`src/rtl/pipe_stall_ctrl_if.sv`:
```
// pipe_stall_ctrl_if: hazard inputs from the ID/EX region and pipeline control outputs
interface pipe_stall_ctrl_if #(
    parameter int CNT_W = 32
);
    logic             IDEX_MemRead;
    logic             IDEX_Mul;
    logic [4:0]       IDEXRt;
    logic [4:0]       IFIDRs;
    logic [4:0]       IFIDRt;
    logic             Branch_Taken;
    logic             PCWrite;
    logic             IFIDWrite;
    logic             IDEXWrite;
    logic             IFID_Flush;
    logic             IDEX_Bubble;
    logic             EXMEM_Bubble;
    logic             Busy;
    logic [CNT_W-1:0] StallCount;
    modport master (
        output IDEX_MemRead, IDEX_Mul, IDEXRt, IFIDRs, IFIDRt, Branch_Taken,
        input  PCWrite, IFIDWrite, IDEXWrite, IFID_Flush, IDEX_Bubble, EXMEM_Bubble, Busy, StallCount
    );
    modport slave (
        input  IDEX_MemRead, IDEX_Mul, IDEXRt, IFIDRs, IFIDRt, Branch_Taken,
        output PCWrite, IFIDWrite, IDEXWrite, IFID_Flush, IDEX_Bubble, EXMEM_Bubble, Busy, StallCount
    );
endinterface

```
`src/rtl/pipe_stall_ctrl.sv`:
```
// pipe_stall_ctrl: load-use, branch-flush and multiply-hold scheduler for the 5-stage pipeline
module pipe_stall_ctrl #(
    parameter int MUL_LAT = 4,
    parameter int CNT_W   = 32
) (
    input logic         clk,
    input logic         reset,
    pipe_stall_ctrl_if.slave p
);
    typedef enum logic {RUN, BUSY} state_t;
    localparam logic [3:0] LAST  = 4'(MUL_LAT - 1);
    localparam logic       MULTI = MUL_LAT > 1;
    state_t           state, state_n;
    logic [3:0]       cnt, cnt_n;
    logic [CNT_W-1:0] stall_cnt;
    logic             mul_start, hold, mul_stall, load_use;
    always_ff @(posedge clk) begin
        if (reset) begin
            state     <= RUN;
            cnt       <= '0;
            stall_cnt <= '0;
        end else begin
            state <= state_n;
            cnt   <= cnt_n;
            if (!p.PCWrite && stall_cnt != '1) stall_cnt <= stall_cnt + CNT_W'(1);
        end
    end
    // release cycle (cnt == LAST) is not a hold: the multiply leaves EX and a new one is seen in RUN
    always_comb begin
        mul_start      = MULTI && state == RUN && p.IDEX_Mul;
        hold           = state == BUSY && cnt != LAST;
        mul_stall      = !reset && (mul_start || hold);
        load_use       = !reset && !mul_stall && p.IDEX_MemRead && p.IDEXRt != 5'd0 &&
                         (p.IDEXRt == p.IFIDRs || p.IDEXRt == p.IFIDRt);
        state_n        = (mul_start || hold) ? BUSY : RUN;
        cnt_n          = mul_start ? 4'd1 : hold ? cnt + 4'd1 : 4'd0;
        p.PCWrite      = !(mul_stall || load_use);
        p.IFIDWrite    = !(mul_stall || load_use);
        p.IDEXWrite    = !mul_stall;
        p.IFID_Flush   = !reset && p.Branch_Taken && !mul_stall && !load_use;
        p.IDEX_Bubble  = load_use;
        p.EXMEM_Bubble = mul_stall;
        p.Busy         = !reset && state == BUSY;
        p.StallCount   = stall_cnt;
    end
endmodule
```
`src/flat_wrapper.sv`:
```
// flat-port wrapper written by rule: the top's interface ports become plain ports
module pipe_stall_ctrl_flat 
#(
    parameter int MUL_LAT = 4,
    parameter int CNT_W   = 32
)
  (clk, reset, p_IDEX_MemRead, p_IDEX_Mul, p_IDEXRt, p_IFIDRs, p_IFIDRt, p_Branch_Taken, p_PCWrite, p_IFIDWrite, p_IDEXWrite, p_IFID_Flush, p_IDEX_Bubble, p_EXMEM_Bubble, p_Busy, p_StallCount);
  pipe_stall_ctrl_if #(.CNT_W(CNT_W)) p_i ();
  input logic clk;
  input logic reset;
  input wire logic [$bits(p_i.IDEX_MemRead)-1:0] p_IDEX_MemRead;
  input wire logic [$bits(p_i.IDEX_Mul)-1:0] p_IDEX_Mul;
  input wire logic [$bits(p_i.IDEXRt)-1:0] p_IDEXRt;
  input wire logic [$bits(p_i.IFIDRs)-1:0] p_IFIDRs;
  input wire logic [$bits(p_i.IFIDRt)-1:0] p_IFIDRt;
  input wire logic [$bits(p_i.Branch_Taken)-1:0] p_Branch_Taken;
  output wire logic [$bits(p_i.PCWrite)-1:0] p_PCWrite;
  output wire logic [$bits(p_i.IFIDWrite)-1:0] p_IFIDWrite;
  output wire logic [$bits(p_i.IDEXWrite)-1:0] p_IDEXWrite;
  output wire logic [$bits(p_i.IFID_Flush)-1:0] p_IFID_Flush;
  output wire logic [$bits(p_i.IDEX_Bubble)-1:0] p_IDEX_Bubble;
  output wire logic [$bits(p_i.EXMEM_Bubble)-1:0] p_EXMEM_Bubble;
  output wire logic [$bits(p_i.Busy)-1:0] p_Busy;
  output wire logic [$bits(p_i.StallCount)-1:0] p_StallCount;
  assign p_i.IDEX_MemRead = p_IDEX_MemRead;
  assign p_i.IDEX_Mul = p_IDEX_Mul;
  assign p_i.IDEXRt = p_IDEXRt;
  assign p_i.IFIDRs = p_IFIDRs;
  assign p_i.IFIDRt = p_IFIDRt;
  assign p_i.Branch_Taken = p_Branch_Taken;
  assign p_PCWrite = p_i.PCWrite;
  assign p_IFIDWrite = p_i.IFIDWrite;
  assign p_IDEXWrite = p_i.IDEXWrite;
  assign p_IFID_Flush = p_i.IFID_Flush;
  assign p_IDEX_Bubble = p_i.IDEX_Bubble;
  assign p_EXMEM_Bubble = p_i.EXMEM_Bubble;
  assign p_Busy = p_i.Busy;
  assign p_StallCount = p_i.StallCount;
  pipe_stall_ctrl #(.MUL_LAT(MUL_LAT), .CNT_W(CNT_W)) u_core (.clk(clk), .reset(reset), .p(p_i));
endmodule
```
`config.mk`:
```
export PLATFORM = asap7
export DESIGN_NAME = pipe_stall_ctrl_flat
export DESIGN_NICKNAME = d
export VERILOG_FILES = /design/src/rtl/pipe_stall_ctrl_if.sv /design/src/rtl/pipe_stall_ctrl.sv /design/src/flat_wrapper.sv
export SDC_FILE = /design/constraint.sdc
export NUM_CORES = 1
export LEC_CHECK = 0
export ABC_AREA = 1
export ABC_CLOCK_PERIOD_IN_PS = 450
export BUFFER_PORTS_ARGS = -buffer_cell BUFx2_ASAP7_75t_R
export CAP_MARGIN = 10
export CORE_MARGIN = 1
export CORE_UTILIZATION = 49
export CORNER = BC
export DETAILED_ROUTE_END_ITERATION = 16
export PLACE_DENSITY = 0.83
export SETUP_SLACK_MARGIN = 30.0
export SLEW_MARGIN = 20
export SYNTH_ARGS = -nofsm -noshare
export SYNTH_HDL_FRONTEND = slang
export SYNTH_SLANG_ARGS = --single-unit
```
`constraint.sdc`:
```
# times in ps, capacitances in fF
create_clock -name clk -period 450 [get_ports clk]
set_input_delay 22.5 -clock clk [delete_from_list [all_inputs] [get_ports clk]]
set_output_delay 22.5 -clock clk [all_outputs]
set_load 0.5 [all_outputs]
```
==> metrics.cfg, run 1 <==
[outcome]
status=finished clean

[worst_setup_path]
start_kind=register
crit_family=simple AND/OR/NAND/NOR gates
cp_slowest_cell=AOI21x1
crit_path_end_kind=register
arrival_ps=315
crit_path_max_fanout=15
path_buf_inv=1
required_ps=481
path_class=register to register
max_stage_delay_ps=56
path_cells=NOR2x2, NAND2x2, NOR2x2, NAND2x2, NOR2x2, AOI21x1, BUFx3, NOR2x1, NOR2x2
cpMostUsedCell=NOR2x2

[routing]
routed_wl_um=750
dr.pass1.iters=2
wl_per_cell_um=1.51
avgViaCountPerCell=5.88
drt_iter0_markers=55
final_antenna_net_count=0
drc_errors=0
via_count=2915

[power_and_ir_drop]
ir_drop_v=0.00172
p_per_area_nw_per_um2=7100
power_leakage_nw=28.7

[sta]
setup_viol=0
slew-limit-headroom_pct=31.2
report.final.slew_viol_count=0
finClkSkew_ps=3.50
hold_viol_final=0
setup-tns-final_ps=0
whs_ps=7.57
fmaxAchievable_ghz=3.53
worst_slew_pin_slew_ps=220
post-route-min-period_ps=284
period_share_pct=63.0
rsz0062_at_grt=false

[global_routing]
grt_pass1_wl_mm=1.26
grt_pass1_vias=2944
grt_usage_pct=7.14
gr-total-overflow=0
grt_max_degree=30

[finish]
layout_common_cells=NOR2x1, BUFx2, INVx1
regArea_um2=10.8
nets=447
fillers=467
syn2layout_area_growth_pct=11.7
drive_above_1_share_pct=29.9
final_core_util_pct=56.8
final_common_cell=NOR2x1
fin_cells=496
antenna_cells=0
final_area_um2=49.3
multi_input_area_um2=29.0

[placed_design]
finalWeightedCongestion=0.578
port-buffer-count=58
place_hpwl_um=619
dp.cells=487
dpl_cell_area_um2=48.6

[synth]
ys_seq_area_share_pct=24.4
async_reset_ff_share_pct=0
yosys_warnings=1
syn_inst=371
synth_cell_types=25
syn_nets=391
synth_flop_cell=DFFHQNx1
ys_seq_elements=37
synth_area_um2=44.2
postSynthAreaPerCell_um2=0.119

[clock_tree]
path_clk_slew_ps=26
clkSinkCount=37
cts.htree.levels=2
clock-root-buffer=BUFx2
cts-resized-gates=0
cts_tree=done
cts_buffers=5
cts_buffer_depth=2
clock_latency_ps=40

[floorplanning]
io_pins=59
die_x_um=11.5
core_area_um2=86.8
fp.dieH_um=11.5
start_util_pct=50.9
dieArea_um2=132
num_rows=34

[flow_run]
maxCapViolations=0

[hold_path]
hp-class=primary input to register

[flip-flops by register name, summed over array words and instances, names as in the netlist]
register,flops
u_core.cnt,4
u_core.p.StallCount,32
u_core.state,1
[path summary, 6_finish.rpt]
path	startpoint	endpoint	slack, ps	cells past startpoint
setup / recovery	u_core.p.StallCount[0]	u_core.p.StallCount[21]	166	9
setup reg to reg	u_core.p.StallCount[0]	u_core.p.StallCount[21]	166	9
hold / removal	reset	u_core.p.StallCount[4]	8	3
hold reg to reg	u_core.p.StallCount[23]	u_core.p.StallCount[23]	46	1
[per-stage QoR]
stage,worst slack [ps],total power (W)
2_1_floorplan,231,0.000268
3_3_place_gp,172,0.000285
3_5_place_dp,164,0.000287
4_1_cts,164,0.000351
5_1_grt,154,0.000361
6_report,166,0.000350
[Yosys cell counts (4+ instances only)]
cell        n  share of area (%)
XOR2x2     27                9.8
DFFHQNx1   37                 24
NAND3x1     6                2.2
INVx1      51                5.1
XNOR2x2     7                2.5
AND3x1      8                1.6
BUFx12f     4                2.4
AO21x1      6                1.2
NAND2x1    33                6.5
NOR2x1    100                 20
AND2x2      6                1.2
NOR2x2     10                3.3
NOR3x1      5                1.8
OAI21x1    34                9.0
AOI21x1    19                5.0
[cells by family after synthesis]
group                     share of synthesized area [%]
and+or+nand+nor                                    37.6
AOI/OAI and AO/OA                                  15.6
DFF                                                24.4
buffers and inverters                              10.0
xor gates and xnor gates                           12.3
[power breakdown]
part           internal (W)  switching [W]
Sequential         0.000141      0.0000137
Combinational     0.0000579      0.0000687
Clock             0.0000244      0.0000441
[layout make-up]
| type | count | share of cell area, % |
|---|---|---|
| Clock inverter | 1 | 0.148 |
| Tap cell | 68 | 4.02 |
| Inverter | 55 | 5.03 |
| Clock buffer | 7 | 1.12 |
| Timing Repair Buffer | 61 | 9.08 |
| Sequential cell | 37 | 21.9 |
| Multi-Input combinational cell | 267 | 58.7 |
[worst min-delay path, delay by kind of cell]
family,cells,cell delay (ps)
AOI/OAI and AO/OA,1,7
buffers and inverters,2,29
[routing by layer]
metal | vias up | share of wire, % | track usage, % | wire, um
M1 | 1241 | - | - | -
M2 | 1518 | 38 | 14.9 | 285
M3 | 132 | 49 | 14.4 | 364
M4 | 24 | 10 | 2.98 | 76
M5 | 0 | 3.2 | 2.58 | 24
M6 | 0 | 0 | 0 | 0
M7 | - | 0 | 0 | 0
[timing repair]
action,in CTS,in global routing
hold buffers,1,0
endpoints found under the hold margin,3,0
setup buffers,0,0
(Power assumes the default switching activity.)
==> inputs of run 2 (changes only) <==
--- a/config.mk
+++ b/config.mk
@@ -6,7 +6,7 @@
 export NUM_CORES = 1
 export LEC_CHECK = 0
 export ABC_AREA = 1
-export ABC_CLOCK_PERIOD_IN_PS = 450
+export ABC_CLOCK_PERIOD_IN_PS = 285
 export BUFFER_PORTS_ARGS = -buffer_cell BUFx2_ASAP7_75t_R
 export CAP_MARGIN = 10
 export CORE_MARGIN = 1
==> constraint.sdc (replaced) <==
# times in ps, capacitances in fF
create_clock -name clk -period 285 [get_ports clk]
set_input_delay 14.25 -clock clk [delete_from_list [all_inputs] [get_ports clk]]
set_output_delay 14.25 -clock clk [all_outputs]
set_load 0.5 [all_outputs]
==> run 2 against run 1 <==
Compared with the run above:
- global-route usage increased by 0.12 points
- wire length increased by 0.53%
- total power rose by 65%
- clock power rose by 96%
- flip-flop and latch count did not move
- critical path type unchanged
- utilization up 0.67 points
- non-clock buffer count up 4
- combinational power up 57%
- first-iteration DRC count is 47% lower
- maximum frequency grew 21%
- largest cell class unchanged
==> metrics.cfg, run 2 (synthesized netlist as in run 1, its figures left out) <==
[power_and_ir_drop]
ir_drop_v=0.00331  ; +92%
power_leakage_nw=29.2  ; +1.9%
power_switching_w=0.000200  ; +59%
seqPwrFrac_pct=42.4  ; -1.8 points
swShare_pct=34.7  ; -1.4 points
p_clk_share_pct=23.2  ; +3.6 points
p_comb_share_pct=34.5  ; -1.7 points
intPower_w=0.000377  ; +69%
p_per_area_nw_per_um2=11600  ; +63%

[worst_setup_path]
crit_path_end_kind=register
arrival_ps=266  ; -49 ps
reg2reg_to=u_core.p.StallCount[14]
reg2reg_depth=9  ; unchanged
required_ps=316  ; -165 ps
crit_family=simple AND/OR/NAND/NOR gates
max_stage_delay_ps=55  ; about the same
cp_slowest_cell=DFFHQNx1
rr_startpoint=u_core.p.StallCount[0]
path_class=register to register
start_kind=register
worst-r2r-setup-slack_ps=50  ; -116 ps
path_buf_inv=1  ; unchanged
path_cells=NOR2x2, NAND2x2, NOR2x2, NAND2x2, NOR2x2, AOI21x1, BUFx6f, NOR2x1, NOR2x2
cpMostUsedCell=NOR2x2
crit_path_max_fanout=28  ; +13

[finish]
fillers=493  ; +5.6%
drive_above_1_share_pct=30.6  ; +0.65 points
syn2layout_area_growth_pct=13.0
fin_cells=500  ; +0.81%
largest_reg_flops=32  ; unchanged
nets=451  ; +0.89%
multi_input_area_um2=29.0  ; unchanged
antenna_cells=0  ; unchanged
final_core_util_pct=57.5  ; +0.67 points
final_common_cell=NOR2x1
layout_common_cells=NOR2x1, BUFx2, INVx1
regArea_um2=10.8  ; unchanged

[routing]
drt_iter0_markers=29  ; -47%
via_count=2964  ; +1.7%
final_antenna_net_count=0  ; unchanged
avgViaCountPerCell=5.93  ; +0.87%
wl_m2_um=278  ; -2.5%
dr.pass1.iters=4  ; +2
routed_wl_um=754  ; +0.53%
wl_m4_um=75  ; -1.3%
wl_per_cell_um=1.51  ; -0.27%
drc_errors=0  ; unchanged
wl_m3_um=373  ; +2.5%

[sta]
post-route-min-period_ps=235  ; -48.7 ps
period_share_pct=82.4  ; +19 points
slew-limit-headroom_pct=61.5  ; +30 points
finClkSkew_ps=3.37  ; -0.136 ps
setup_viol=0  ; unchanged
setup-tns-final_ps=0  ; unchanged
worst_slew_pin_slew_ps=123  ; -96.7 ps
hold_viol_final=0  ; unchanged
rsz0062_at_grt=false
report.final.slew_viol_count=0  ; unchanged
fmaxAchievable_ghz=4.26  ; +21%

[global_routing]
grt_pass1_vias=3038  ; +3.2%
grt_max_degree=30  ; unchanged
grt_pass1_wl_mm=1.30  ; +3.2%
grt_usage_pct=7.25  ; +0.12 points
gr-total-overflow=0  ; unchanged

[floorplanning]
core_area_um2=86.8  ; unchanged
start_util_pct=50.9  ; unchanged
num_rows=34  ; unchanged
dieArea_um2=132  ; unchanged
fp.dieH_um=11.5  ; unchanged
die_x_um=11.5  ; unchanged
io_pins=59  ; unchanged

[placed_design]
port-buffer-count=58  ; unchanged
dp.cells=489  ; +0.41%
finalWeightedCongestion=0.572  ; -0.90%
place_hpwl_um=623  ; +0.68%

[clock_tree]
path_clk_slew_ps=26  ; about the same
cts_buffers=5  ; unchanged
post-cts-setup-buffers=0  ; unchanged
cts-resized-gates=0  ; unchanged
clock_latency_ps=39  ; about the same
clkSinkCount=37  ; unchanged
clock-root-buffer=BUFx2
cts.htree.levels=2  ; unchanged
postCtsHoldBufs=3  ; +2
cts_buffer_depth=2  ; unchanged
cts_tree=done

[hold_path]
hp-class=primary input to register
hold_end=u_core.cnt[0]
hold_depth=3  ; unchanged
worstHoldStart=p_IDEX_Mul

[outcome]
status=finished clean

[flow_run]
maxCapViolations=0  ; unchanged

[run 2: power by group through the flow]
stage / logic (W) / registers [W] / clock network (W)
6_report: 0.000199 / 0.000245 / 0.000134
5_1_grt: 0.000209 / 0.000246 / 0.000141
4_1_cts: 0.000201 / 0.000245 / 0.000134
3_5_place_dp: 0.000199 / 0.000252 / 0
3_3_place_gp: 0.000197 / 0.000252 / 0
2_1_floorplan: 0.000173 / 0.000250 / 0
[run 2: metrics by stage]
stage	worst slack [ps]	instance area, um^2	hold slack, ps	power [W]
CTS	54.6	49.9	2.11	0.000580
detailed placement	53.9	48.8	31.7	0.000452
global route	43.7	49.9	1.39	0.000596
floorplan	66.4	44.2	26.0	0.000424
finish	50.2	49.9	2.99	0.000578
global placement	60.1	48.8	31.3	0.000449
[run 2: worst max path at each step]
stage,startpoint,endpoint,cells after the start
finish,u_core.p.StallCount[0],u_core.p.StallCount[14],9
global route,u_core.p.StallCount[0],u_core.p.StallCount[21],9
CTS,u_core.p.StallCount[0],u_core.p.StallCount[14],9
detailed placement,u_core.p.StallCount[0],u_core.p.StallCount[14],9
global placement,u_core.p.StallCount[0],u_core.p.StallCount[14],9
floorplan,u_core.p.StallCount[0],u_core.p.StallCount[16],10
[run 2: area by class of cell]
cell class | count | share of cell area, %
Inverter | 55 | 4.97
Clock buffer | 8 | 1.67
Sequential cell | 37 | 21.6
Multi-Input combinational cell | 267 | 58.0
Tap cell | 68 | 3.97
Timing Repair Buffer | 65 | 9.73
[run 2: per-layer routing]
metal | GRT usage [%] | part of all wire (%) | vias to the layer above
M6 | 0 | 0 | 0
M3 | 15.3 | 49 | 123
M1 | - | - | 1249
M7 | 0 | 0 | -
M2 | 14.5 | 37 | 1561
M5 | 2.27 | 3.6 | 0
M4 | 3.16 | 9.9 | 31
[run 2: worst reg2reg max path, stage by stage, from the launching register on]
cell      delay [ps]
DFFHQNx1          55
NOR2x2            20
NAND2x2           19
NOR2x2            19
NAND2x2           18
NOR2x2            18
AOI21x1           15
BUFx6f            27
NOR2x1            28
NOR2x2             9
==> inputs of run 3 (changes only) <==
--- a/config.mk
+++ b/config.mk
@@ -6,14 +6,14 @@
 export NUM_CORES = 1
 export LEC_CHECK = 0
 export ABC_AREA = 1
-export ABC_CLOCK_PERIOD_IN_PS = 285
+export ABC_CLOCK_PERIOD_IN_PS = 210
 export BUFFER_PORTS_ARGS = -buffer_cell BUFx2_ASAP7_75t_R
 export CAP_MARGIN = 10
 export CORE_MARGIN = 1
 export CORE_UTILIZATION = 49
 export CORNER = BC
 export DETAILED_ROUTE_END_ITERATION = 16
-export PLACE_DENSITY = 0.83
+export PLACE_DENSITY = 0.86
 export SETUP_SLACK_MARGIN = 30.0
 export SLEW_MARGIN = 20
 export SYNTH_ARGS = -nofsm -noshare
==> constraint.sdc (replaced) <==
# times in ps, capacitances in fF
create_clock -name clk -period 210 [get_ports clk]
set_input_delay 10.5 -clock clk [delete_from_list [all_inputs] [get_ports clk]]
set_output_delay 10.5 -clock clk [all_outputs]
set_load 0.5 [all_outputs]
==> run 3 against run 2 <==
Compared with the run above:
- utilization up 8.0 points
- cell count up 11%
- non-clock buffer count up 57
- wire length up 22%
- total power up 51%
- design area up 14%
- sequential share of layout area down 2.6 points
- hold slack better by 4.0 ps
==> metrics.cfg, run 3 (synthesized netlist as in run 1, its figures left out) <==
[sta]
fin_ws_ps=1.68  ; -48.5 ps
rsz0062_at_grt=true
fmaxAchievable_ghz=4.80  ; +13%
report.final.slew_viol_count=0  ; unchanged
setup_viol=0  ; unchanged
finClkSkew_ps=4.66  ; +1.29 ps
post-route-min-period_ps=208  ; -26.5 ps
slew-limit-headroom_pct=61.1  ; -0.38 points
worst_slew_pin_slew_ps=125  ; +1.23 ps
period_share_pct=99.2  ; +17 points
hold_viol_final=0  ; unchanged

[worst_setup_path]
crit_path_end_kind=register
crit_family=simple AND/OR/NAND/NOR gates
cpMostUsedCell=NOR2x2
required_ps=241  ; -76 ps
path_class=register to register
max_stage_delay_ps=50  ; -5 ps
arrival_ps=239  ; -27 ps
crit_path_max_fanout=8  ; -71%
start_kind=register
cp_slowest_cell=DFFHQNx1
path_cells=NOR2x2, NAND2x2, NOR2x2, NAND2x2, NOR2x2, AOI21x1, BUFx6f, OAI21x1, NOR2x1
path_buf_inv=1  ; unchanged

[placed_design]
dpl_cell_area_um2=51.3  ; +5.0%
dp.cells=514  ; +5.1%
port-buffer-count=58  ; unchanged
place_hpwl_um=663  ; +6.4%
preCtsSetupSlack_ps=4.26  ; -49.7 ps
finalWeightedCongestion=0.566  ; -1.0%

[floorplanning]
fp.dieH_um=11.5  ; unchanged
io_pins=59  ; unchanged
start_util_pct=50.9  ; unchanged
dieArea_um2=132  ; unchanged
die_x_um=11.5  ; unchanged
core_area_um2=86.8  ; unchanged
num_rows=34  ; unchanged

[clock_tree]
path_clk_slew_ps=28  ; +2 ps
cts_buffers=5  ; unchanged
cts.htree.levels=2  ; unchanged
clock-root-buffer=BUFx2
clock_latency_ps=41  ; +2 ps
clkSinkCount=37  ; unchanged
cts_tree=done
cts_buffer_depth=2  ; unchanged

[finish]
largest_reg_flops=32  ; unchanged
fin_cells=557  ; +11%
layout_common_cells=NOR2x1, BUFx2, BUFx3
final_core_util_pct=65.5  ; +8.0 points
antenna_cells=0  ; unchanged
syn2layout_area_growth_pct=28.6
nets=508  ; +13%
final_area_um2=56.8  ; +14%
drive_above_1_share_pct=43.8  ; +13 points
final_common_cell=NOR2x1

[routing]
dr.pass1.iters=6  ; +2
wl_per_cell_um=1.65  ; +9.6%
via_count=3327  ; +12%
final_antenna_net_count=0  ; unchanged
drc_errors=0  ; unchanged
avgViaCountPerCell=5.97  ; +0.76%
routed_wl_um=921  ; +22%
drt_iter0_markers=24  ; -17%

[power_and_ir_drop]
power_leakage_nw=37.9  ; +30%
p_per_area_nw_per_um2=15400  ; +33%
ir_drop_v=0.00437  ; +32%

[hold_path]
hp-class=primary input to register

[global_routing]
grt_pass1_vias=3215  ; +5.8%
grt_usage_pct=8.36  ; +1.1 points
grt_max_degree=30  ; unchanged
gr-total-overflow=0  ; unchanged
grt_pass1_wl_mm=1.45  ; +11%

[flow_run]
maxCapViolations=0  ; unchanged

[outcome]
status=finished clean

run 3: changes by cell type in the layout (fill, tap and decap cells not counted), sizes merged:
cell | before | now
BUF | 73 | 130
run 3: what timing repair did:
action | 4_1_cts | 5_1_grt
endpoints found under the setup margin | 37 | 38
gates cloned | 3 | 1
setup buffers | 22 | 6
hold buffers | 3 | 0
pin swaps | 49 | 25
resized for setup | 30 | 10
hold endpoints to repair | 5 | 0
run 3: path summary, 6_finish.rpt:
kind,startpoint,end,depth (start not counted),slack [ps]
max,u_core.p.StallCount[1],u_core.p.StallCount[19],9,2
min,reset,u_core.p.StallCount[5],4,7
max reg2reg,u_core.p.StallCount[1],u_core.p.StallCount[19],9,2
min reg2reg,u_core.cnt[1],u_core.cnt[1],2,48
run 3: area by class of cell:
class	count	area (um^2)
clock buffer	8	0.904
fill	396	29.9
inverter	55	2.48
multi-input combinational	267	30.3
sequential	37	10.8
tap	68	1.98
timing repair buffer	122	10.3
run 3: metal layers:
layer	track usage, %	vias up	routed length (um)
M1	-	1362	-
M6	0	0	0
M3	17.4	181	480
M2	17.5	1752	327
M5	2.64	0	27
M7	0	-	0
M4	2.98	32	86
run 3: tightest hold or removal path: stages:
cell and delay [ps]:
BUFx2 10, BUFx2 16, BUFx2 18, AOI21x1 7
run 3: where the power goes:
part	switching, W	internal, W	total (W)	leakage, nW
clock	0.0000956	0.000102	0.000198	0.718
combinational	0.000182	0.000168	0.000350	31.1
sequential	0.0000212	0.000303	0.000324	6.13
run 3: per-stage QoR:
step / total power (W) / hold WS, ps / setup TNS (ps)
6_report: 0.000873 / 6.98 / 0
3_3_place_gp: 0.000635 / 27.9 / 0
5_1_grt: 0.000896 / 7.40 / -18.9
2_1_floorplan: 0.000577 / 22.3 / 0
4_1_cts: 0.000862 / 7.47 / 0
3_5_place_dp: 0.000639 / 28.4 / 0
